--- src/rtl/uart_cmd_pkg.sv ---
// uart_cmd_pkg: state encoding and ASCII reply constants shared by the UART command engine
//   COLLECT - assembling command bytes from the RX FIFO
//   MATCH   - one-cycle parallel compare against the command table
//   REPLY   - pushing the 4-byte acknowledge into the TX FIFO
package uart_cmd_pkg;
    typedef enum logic [1:0] {COLLECT = 2'd0, MATCH = 2'd1, REPLY = 2'd2} state_t;
    localparam int REPLY_LEN = 4;
    // Byte 0 (first on the wire) sits in bits [7:0]
    localparam logic [REPLY_LEN*8-1:0] REPLY_OK = {8'h0A, 8'h0D, 8'h4B, 8'h4F};
    localparam logic [REPLY_LEN*8-1:0] REPLY_ER = {8'h0A, 8'h0D, 8'h52, 8'h45};
endpackage

--- src/rtl/uart_reply_seq.sv ---
// uart_reply_seq: pushes a 4-byte reply into the TX FIFO, one byte every 2 cycles at most
//   clock, reset_n   : system clock, asynchronous active-low reset
//   i_start          : load i_reply and begin sending (1-cycle pulse)
//   i_reply          : reply bytes, byte 0 in bits [7:0]
//   i_echo           : push i_echo_data this cycle (echo path shares the TX mux)
//   i_echo_data      : byte to echo
//   i_tx_full        : TX FIFO full flag
//   o_tx_data        : byte to TX FIFO (holds last value)
//   o_tx_we          : TX FIFO push strobe, 1-cycle pulse
//   o_done           : 1-cycle pulse together with the last reply push
module uart_reply_seq
    import uart_cmd_pkg::*;
(
    input  logic                   clock,
    input  logic                   reset_n,
    input  logic                   i_start,
    input  logic [REPLY_LEN*8-1:0] i_reply,
    input  logic                   i_echo,
    input  logic [7:0]             i_echo_data,
    input  logic                   i_tx_full,
    output logic [7:0]             o_tx_data,
    output logic                   o_tx_we,
    output logic                   o_done
);
    localparam int RW = $clog2(REPLY_LEN);
    logic [REPLY_LEN*8-1:0] r_bytes;
    logic [RW-1:0]          r_idx;
    logic                   r_active;
    logic                   w_push;
    // The previous strobe doubles as the guard: the FIFO flag is one cycle stale after a push
    assign w_push = r_active && !i_tx_full && !o_tx_we;
    always_ff @(posedge clock or negedge reset_n) begin
        if (!reset_n) begin
            r_bytes   <= '0;
            r_idx     <= '0;
            r_active  <= 1'b0;
            o_tx_data <= 8'h00;
            o_tx_we   <= 1'b0;
            o_done    <= 1'b0;
        end else begin
            o_tx_we <= 1'b0;
            o_done  <= 1'b0;
            if (i_start) begin
                r_bytes  <= i_reply;
                r_idx    <= '0;
                r_active <= 1'b1;
            end else if (w_push) begin
                o_tx_we   <= 1'b1;
                o_tx_data <= r_bytes[r_idx*8 +: 8];
                r_idx     <= r_idx + 1'b1;
                if (r_idx == RW'(REPLY_LEN - 1)) begin
                    r_active <= 1'b0;
                    o_done   <= 1'b1;
                end
            end else if (i_echo) begin
                o_tx_we   <= 1'b1;
                o_tx_data <= i_echo_data;
            end
        end
    end
endmodule

--- src/rtl/uart_cmd_engine.sv ---
// uart_cmd_engine: assembles fixed-length commands from the RX FIFO, matches them against a
// programmable table, pulses the decoded ID and answers "OK\r\n" / "ER\r\n" into the TX FIFO.
//   clock, reset_n            : system clock, asynchronous active-low reset
//   rx_fifo_empty/_data_out   : FWFT RX FIFO head;  rx_fifo_read_en : pop strobe
//   tx_fifo_full              : TX FIFO full;  tx_fifo_data_in/_write_en : push byte/strobe
//   cmd_table                 : entry k byte j at [(k*CMD_LEN+j)*8 +: 8]
//   cmd_valid/cmd_id          : match pulse and lowest matching entry (id held)
//   cmd_error                 : complete command, no match;  cmd_timeout : partial discarded
//   busy                      : high outside COLLECT
// Optional build macro UART_CMD_ECHO_EN: echo every popped byte to TX ahead of the reply.
module uart_cmd_engine
    import uart_cmd_pkg::*;
#(
    parameter int CMD_LEN        = 4,
    parameter int NUM_CMDS       = 4,
    parameter int TIMEOUT_CYCLES = 2700000,
    parameter int ID_W           = (NUM_CMDS > 1) ? $clog2(NUM_CMDS) : 1
) (
    input  logic                        clock,
    input  logic                        reset_n,
    input  logic                        rx_fifo_empty,
    input  logic [7:0]                  rx_fifo_data_out,
    output logic                        rx_fifo_read_en,
    input  logic                        tx_fifo_full,
    output logic [7:0]                  tx_fifo_data_in,
    output logic                        tx_fifo_write_en,
    input  logic [NUM_CMDS*CMD_LEN*8-1:0] cmd_table,
    output logic                        cmd_valid,
    output logic [ID_W-1:0]             cmd_id,
    output logic                        cmd_error,
    output logic                        cmd_timeout,
    output logic                        busy
);
    localparam int IW = $clog2(CMD_LEN);
    localparam int TW = (TIMEOUT_CYCLES > 1) ? $clog2(TIMEOUT_CYCLES) : 1;
    localparam logic [TW-1:0] TMAX = TW'((TIMEOUT_CYCLES > 0) ? TIMEOUT_CYCLES - 1 : 0);
    state_t                 r_state;
    logic [IW-1:0]          r_idx;
    logic [TW-1:0]          r_tcnt;
    logic [CMD_LEN*8-1:0]   r_buf;
    logic                   w_pop;
    logic                   w_echo;
    logic                   w_tmo;
    logic                   w_hit;
    logic [ID_W-1:0]        w_hit_id;
    logic                   w_done;
    // rx_fifo_read_en is the RX guard: it blocks the cycle in which the empty flag is still stale
`ifdef UART_CMD_ECHO_EN
    assign w_pop  = (r_state == COLLECT) && !rx_fifo_empty && !rx_fifo_read_en
                    && !tx_fifo_full && !tx_fifo_write_en;
    assign w_echo = w_pop;
`else
    assign w_pop  = (r_state == COLLECT) && !rx_fifo_empty && !rx_fifo_read_en;
    assign w_echo = 1'b0;
`endif
    assign w_tmo = (TIMEOUT_CYCLES != 0) && (r_idx != '0) && (r_tcnt == TMAX);
    assign busy  = (r_state != COLLECT);
    // Scan from the top so the lowest matching entry is the one left standing
    always_comb begin
        w_hit    = 1'b0;
        w_hit_id = '0;
        for (int k = NUM_CMDS - 1; k >= 0; k--)
            if (r_buf == cmd_table[k*CMD_LEN*8 +: CMD_LEN*8]) begin
                w_hit    = 1'b1;
                w_hit_id = ID_W'(k);
            end
    end
    always_ff @(posedge clock or negedge reset_n) begin
        if (!reset_n) begin
            r_state         <= COLLECT;
            r_idx           <= '0;
            r_tcnt          <= '0;
            r_buf           <= '0;
            rx_fifo_read_en <= 1'b0;
            cmd_valid       <= 1'b0;
            cmd_id          <= '0;
            cmd_error       <= 1'b0;
            cmd_timeout     <= 1'b0;
        end else begin
            rx_fifo_read_en <= 1'b0;
            cmd_valid       <= 1'b0;
            cmd_error       <= 1'b0;
            cmd_timeout     <= 1'b0;
            case (r_state)
                COLLECT: begin
                    if (w_pop) begin
                        rx_fifo_read_en       <= 1'b1;
                        r_buf[r_idx*8 +: 8]   <= rx_fifo_data_out;
                        r_tcnt                <= '0;
                        r_idx                 <= (r_idx == IW'(CMD_LEN - 1)) ? '0 : r_idx + 1'b1;
                        r_state               <= (r_idx == IW'(CMD_LEN - 1)) ? MATCH : COLLECT;
                    end else if (w_tmo) begin
                        r_idx       <= '0;
                        r_tcnt      <= '0;
                        cmd_timeout <= 1'b1;
                    end else if (r_idx != '0 && TIMEOUT_CYCLES != 0) begin
                        r_tcnt <= r_tcnt + 1'b1;
                    end
                end
                MATCH: begin
                    cmd_valid <= w_hit;
                    cmd_error <= !w_hit;
                    cmd_id    <= w_hit ? w_hit_id : cmd_id;
                    r_state   <= REPLY;
                end
                REPLY:   r_state <= w_done ? COLLECT : REPLY;
                default: r_state <= COLLECT;
            endcase
        end
    end
    uart_reply_seq u_reply (
        .clock      (clock),
        .reset_n    (reset_n),
        .i_start    (r_state == MATCH),
        .i_reply    (w_hit ? REPLY_OK : REPLY_ER),
        .i_echo     (w_echo),
        .i_echo_data(rx_fifo_data_out),
        .i_tx_full  (tx_fifo_full),
        .o_tx_data  (tx_fifo_data_in),
        .o_tx_we    (tx_fifo_write_en),
        .o_done     (w_done)
    );
endmodule

--- config.mk ---
export PLATFORM = asap7
export DESIGN_NAME = uart_cmd_engine
export DESIGN_NICKNAME = d
export VERILOG_FILES = /design/src/rtl/uart_cmd_pkg.sv /design/src/rtl/uart_reply_seq.sv /design/src/rtl/uart_cmd_engine.sv
export SDC_FILE = /design/constraint.sdc
export NUM_CORES = 1
export LEC_CHECK = 0
export BUFFER_PORTS_ARGS = -buffer_cell BUFx2_ASAP7_75t_R
export CAP_MARGIN = 20
export CORE_MARGIN = 1
export CORE_UTILIZATION = 55
export CORNER = BC
export CTS_BUF_LIST = BUFx2_ASAP7_75t_R BUFx4_ASAP7_75t_R BUFx8_ASAP7_75t_R
export CTS_CLUSTER_DIAMETER = 5
export CTS_CLUSTER_SIZE = 10
export DETAILED_ROUTE_END_ITERATION = 10
export GPL_TIMING_DRIVEN = 0
export PLACE_DENSITY = 0.81
export SYNTH_ARGS = -nofsm -noshare
export SYNTH_HDL_FRONTEND = slang
export SYNTH_HIERARCHICAL = 1
export SYNTH_MINIMUM_KEEP_SIZE = 0
export SYNTH_SLANG_ARGS = --single-unit
export TNS_END_PERCENT = 5
--- constraint.sdc ---
# times in ps, capacitances in fF
create_clock -name clock -period 270 [get_ports clock]
set_input_delay 27 -clock clock [delete_from_list [all_inputs] [get_ports clock]]
set_output_delay 27 -clock clock [all_outputs]
set_load 3 [all_outputs]
==> flow_summary.yaml, run 1 <==
logic_synthesis:
  synth_ff_type: "DFFASRHQNx1"
  netlist_area_um2: 101
  syn_inst: 668
  synth_cell_type_count: 35
  yosysTopAreaCellShare_pct: 40.9
  ys_seq_area_share_pct: 40.9
  ys_seq_elements: 109
  syn_area_per_cell_um2: 0.151
  synth-async-reset-ratio_pct: 100
  synth_area_leaders: "DFFASRHQNx1 (41%), XOR2x2 (21%), NAND2x1 (5.6%)"
  yosys.area.top_type: "DFFASRHQNx1"
  yosysWarnings: 33
clocking:
  clk_latency_ps: 52
  root_buffer: "BUFx4"
  clkSinkCount: 109
  clk_pin_slew_worst_paths_ps: 25
  clk_path_buf_depth: 2
  htreeDepth: 3
  cts_buffers: 9
  cts_tree: "built"
die:
  io_pins: 156
  core_area_um2: 179
  fp.dieH_um: 15.6
  die_w_um: 15.6
  fp.dieArea_um2: 242
  placementRows: 49
  start_util_pct: 56.6
placed_design:
  globalplace.congestion: 0.558
  port_buffers: 155
  dpl.hpwl_mm: 1.71
  dpl_cell_area_um2: 122
  place_worst_setup_slack_ps: 12.2
layout:
  final_cell_mix: "BUFx2 (187), XOR2x2 (133), TIEHIx1 (119)"
  drive_above_1_share_pct: 45.6
  final_nets: 1123
  fillers: 910
  seqCellArea_um2: 41.3
  area_growth_pct: 23.4
  multi_input_area_um2: 54.3
  final_common_cell: "BUFx2"
  antenna_cells: 0
  design_area_um2: 125
global_routing:
  grt_pass1_vias: 6597
  grt_overflow_total: 0
  grt_pass1_wl_mm: 3.35
  grt_usage_pct: 10.8
  grt_max_degree: 40
routing:
  wl_per_cell_um: 1.98
  totalWireLength_mm: 2.15
  routed-via-count: 7184
  route.m4.wl_um: 259
  wl_m3_mm: 1.01
  first_iter_violations: 222
  viasPerCell: 6.62
  top_layer: "M5"
  wl_m2_um: 745
  drc: 0
  first_pass_iters: 4
  antenna_left: 0
power:
  pwr-share-seq_pct: 36.7
  switching_share_pct: 35.3
  p_leak_nw: 70.6
  clockPowerShare_pct: 10.9
  power_switching_mw: 1.04
  power.total_mw: 2.95
  internal_power_mw: 1.91
  vdd_drop_max_uv: 6840
  p_per_area_mw_per_mm2: 23700
  p_comb_share_pct: 52.4
sta:
  hold_violations: 0
  whs_ps: 5.15
  rsz0062_at_grt: "false"
  fmax_mhz: 3810
  fin_skew_ps: 4.26
  maxSlewViolCount: 0
  tns_ps: 0
  timing.final.ws_setup_ps: 7.60
  slew-limit-headroom_pct: 58.0
  setup_viol_count_final: 0
  worst_pin_slew_ps: 134
  post-route-period-util_pct: 97.2
  finalCriticalPeriod_ps: 262
run_status:
  run_status: "completed"
worst_setup_path:
  cp_data_arrival_time_ps: 301
  cp-end-kind: "register"
  r2r_slack_ps: 8
  cp_max_fo: 8
  crit_type: "reg -> reg"
  startpoint_type: "register"
  cp_data_required_time_ps: 309
min_path:
  hp-class: "in -> reg"
job:
  drv_cap: 0
==> stage by stage <==
| step | utilization [%] | std cells |
|---|---|---|
| after floorplan | - | 802 |
| after CTS | 69.7 | 1084 |
| after global routing | 69.8 | 1086 |
| after detailed placement | 68.1 | 1057 |
| after global placement | 67.8 | 1055 |
| final | 69.8 | 1086 |
==> Yosys cell counts (all sizes together) (20+ instances only) <==
library cell / count
OA21: 36
AND4: 35
AO21: 37
XOR2: 133
AND2: 27
OA211: 26
NAND2: 66
OR3: 20
INV: 58
DFFASRHQN: 109
BUF: 30
==> final timing paths <==
path                                                         to             startpoint  cells after the start
worst min register to register            cmd_id[0]$_DFFE_PN0P_  cmd_id[0]$_DFFE_PN0P_                      1
worst max register to register           r_tcnt[19]$_DFFE_PN0P_  r_tcnt[1]$_DFFE_PN0P_                      7
max in group asynchronous                  r_buf[9]$_DFFE_PN0P_                reset_n                      4
min in group asynchronous       u_reply/r_bytes[30]$_DFFE_PN0P_                reset_n                      2
worst max-delay path                     r_tcnt[19]$_DFFE_PN0P_  r_tcnt[1]$_DFFE_PN0P_                      7
worst min-delay path                      r_buf[15]$_DFFE_PN0P_    rx_fifo_data_out[7]                      3
==> state kept, by name, indices dropped and copies added, names as in the netlist, 2 cells and up <==
name / flops
u_reply/r_bytes: 32
cmd_id: 2
r_idx: 2
u_reply/r_idx: 2
u_reply/o_tx_data: 8
r_buf: 32
r_state: 2
r_tcnt: 22
==> timing repair <==
item / CTS / global route
setup buffers: 0 / 2
resized for setup: 0 / 0
setup endpoints to repair: 0 / 1
hold buffers: 11 / 0
hold endpoints to repair: 39 / 0
==> worst max-delay path, stage by stage, from the launching register on <==
cell and delay (ps):
DFFASRHQNx1 55, OR5x1 40, OR5x1 38, OR3x1 22, BUFx3 18, OR5x1 35, XOR2x2 26, AND2x2 14
==> layout make-up <==
| type | count | area share, % |
|---|---|---|
| Tie cell | 137 | 4.81 |
| Multi-Input combinational cell | 468 | 43.5 |
| Clock inverter | 7 | 0.865 |
| Inverter | 58 | 2.06 |
| Timing Repair Buffer | 170 | 10.4 |
| Buffer | 30 | 2.21 |
| Sequential cell | 109 | 33.1 |
| Tap cell | 98 | 2.29 |
| Clock buffer | 9 | 0.737 |
==> layer usage <==
metal	up-vias	GRT usage, %
M7	-	0
M3	498	21.1
M4	107	3.25
M2	3854	24.6
M6	0	0
M1	2725	-
M5	0	4.08
==> kinds of logic after synthesis <==
group | after synthesis | share of synthesized area, %
AND/OR/NAND/NOR | 222 | 21.0
XOR/XNOR | 135 | 21.4
AO/OA/AOI/OAI | 111 | 11.3
flip-flops | 109 | 40.9
buffers and inverters | 88 | 5.27
other | 3 | 0.130
==> power groups by stage <==
stage	sequential, mW	combinational [mW]	clock, mW
CTS	1.08	1.53	0.325
global placement	1.10	1.51	0
finish	1.08	1.55	0.323
global route	1.10	1.60	0.342
floorplan	1.07	1.33	0
detailed placement	1.10	1.53	0
No activity file was read; power rests on OpenSTA's default activity.
==> run 2: changes to the inputs <==
- clock period: 270 -> 280 ps (I/O delays scaled with it)
==> flow_summary.yaml, run 2 (synthesized netlist as in run 1, its figures left out) <==
placed_design:
  place_inst: 1057
  dpl_cell_area_um2: 122
  globalplace.congestion: 0.558
  dpl.hpwl_mm: 1.71
  place_worst_setup_slack_ps: 22.2
  port_buffers: 155
worst_setup_path:
  crit_buf_inv: 1
  crit_type: "reg -> reg"
  cp_top_family: "simple AND/OR/NAND/NOR gates"
  startpoint_type: "register"
  crit_top_cell: "OR5x1"
  cp-end-kind: "register"
  crit_chain: "OR5x1 -> OR5x1 -> OR3x1 -> BUFx3 -> OR5x1 -> XOR2x2 -> AND2x2"
  cp_max_fo: 8
  crit-reg2reg-launch: "r_tcnt[0]$_DFFE_PN0P_"
  slowest_stage: "DFFASRHQNx1"
  cp_data_required_time_ps: 319
  critPathMaxStageDelay_ps: 59
  cp-startpoint: "r_tcnt[0]$_DFFE_PN0P_"
  cp_data_arrival_time_ps: 305
routing:
  first_iter_violations: 240
  viasPerCell: 6.61
  wl_m2_um: 741
  drc: 0
  totalWireLength_mm: 2.15
  wl_m3_mm: 1.01
  routed-via-count: 7170
  route.m4.wl_um: 262
  antenna_left: 0
  wl_per_cell_um: 1.98
  first_pass_iters: 4
layout:
  top_regs: "r_buf (32), u_reply/r_bytes (32), r_tcnt (22)"
  final_cells: 1084
  drive_above_1_share_pct: 45.5
  area_growth_pct: 23.2
  final_util_pct: 69.7
  antenna_cells: 0
  final_nets: 1121
  final_cell_mix: "BUFx2 (187), XOR2x2 (133), TIEHIx1 (119)"
  design_area_um2: 125
  final_common_cell: "BUFx2"
global_routing:
  grt_overflow_total: 0
  grt_pass1_wl_mm: 3.35
  grt_max_degree: 40
  grt_pass1_vias: 6597
  grt_usage_pct: 10.8
die:
  io_pins: 156
  fp.dieH_um: 15.6
  die_w_um: 15.6
  start_util_pct: 56.6
  fp.dieArea_um2: 242
  core_area_um2: 179
  placementRows: 49
sta:
  post-route-period-util_pct: 95.1
  rsz0062_at_grt: "false"
  tns_ps: 0
  slew-limit-headroom_pct: 57.9
  fmax_mhz: 3750
  maxSlewViolCount: 0
  worst_pin_slew_ps: 135
  setup_viol_count_final: 0
  hold_violations: 0
  finalCriticalPeriod_ps: 266
  timing.final.ws_setup_ps: 13.6
  fin_skew_ps: 4.45
clocking:
  clk_latency_ps: 52
  clk_path_buf_depth: 2
  clkSinkCount: 109
  cts_tree: "built"
  postCtsResizedCells: 0
  root_buffer: "BUFx4"
  clk_pin_slew_worst_paths_ps: 26
  cts_buffers: 9
  htreeDepth: 3
min_path:
  hp-class: "in -> reg"
  worstHoldStart: "rx_fifo_data_out[7]"
run_status:
  run_status: "completed"
job:
  drv_cap: 0
power:
  p_per_area_mw_per_mm2: 22800
  p_leak_nw: 70.4
  vdd_drop_max_uv: 6560
-- run 2: cell types whose count changed in the layout (fill, tap and decap cells not counted) --
cell / previous run / this run
BUFx3: 5 / 3
-- run 2: stage by stage --
| step | hold WS, ps | power [mW] |
|---|---|---|
| 2_1_floorplan | 11.1 | 2.31 |
| 3_3_place_gp | 38.3 | 2.52 |
| 5_1_grt | 2.56 | 2.93 |
| 4_1_cts | 5.68 | 2.84 |
| 3_5_place_dp | 38.5 | 2.53 |
| 6_report | 5.89 | 2.84 |
-- run 2: report_power, final --
part | switching [mW] | total, mW | internal [mW] | leakage [nW]
sequential | 0.245 | 1.05 | 0.801 | 12.4
clock | 0.214 | 0.311 | 0.0969 | 1.19
combinational | 0.543 | 1.48 | 0.937 | 56.8
total | 1.00 | 2.84 | 1.84 | 70.4
-- run 2: area by class of cell --
type / instances / area [um^2]
Multi-Input combinational cell: 468 / 54.3
Buffer: 30 / 2.76
Sequential cell: 109 / 41.3
Tie cell: 137 / 5.99
Inverter: 58 / 2.57
Clock inverter: 7 / 1.08
Clock buffer: 9 / 0.919
Tap cell: 98 / 2.86
Timing Repair Buffer: 168 / 12.7
Fill cell: 911 / 54.1
-- run 2: repair_timing --
action / in CTS / in global routing
setup buffers: 0 / 0
hold endpoints to repair: 34 / 0
hold buffers: 11 / 0
-- run 2: worst min-delay path, cell delays in order --
cell    delay, ps
BUFx2          10
BUFx2          16
OA21x2         17
-- run 2: worst paths after layout --
| path | cells after the start | end | slack (ps) |
|---|---|---|---|
| min in group asynchronous | 2 | u_reply/r_bytes[30]$_DFFE_PN0P_ | 10 |
| max | 7 | r_tcnt[19]$_DFFE_PN0P_ | 14 |
| max reg2reg | 7 | r_tcnt[19]$_DFFE_PN0P_ | 14 |
| min | 3 | r_buf[15]$_DFFE_PN0P_ | 6 |
| max in group asynchronous | 4 | r_buf[9]$_DFFE_PN0P_ | 165 |
| min reg2reg | 1 | cmd_id[0]$_DFFE_PN0P_ | 39 |
-- run 2: layer usage --
layer	up-vias	GRT usage (%)	part of all wire, %
M2	3839	24.6	35
M6	0	0	0
M5	0	4.08	6.2
M3	499	21.1	47
M7	-	0	0
M4	111	3.25	12
M1	2721	-	-
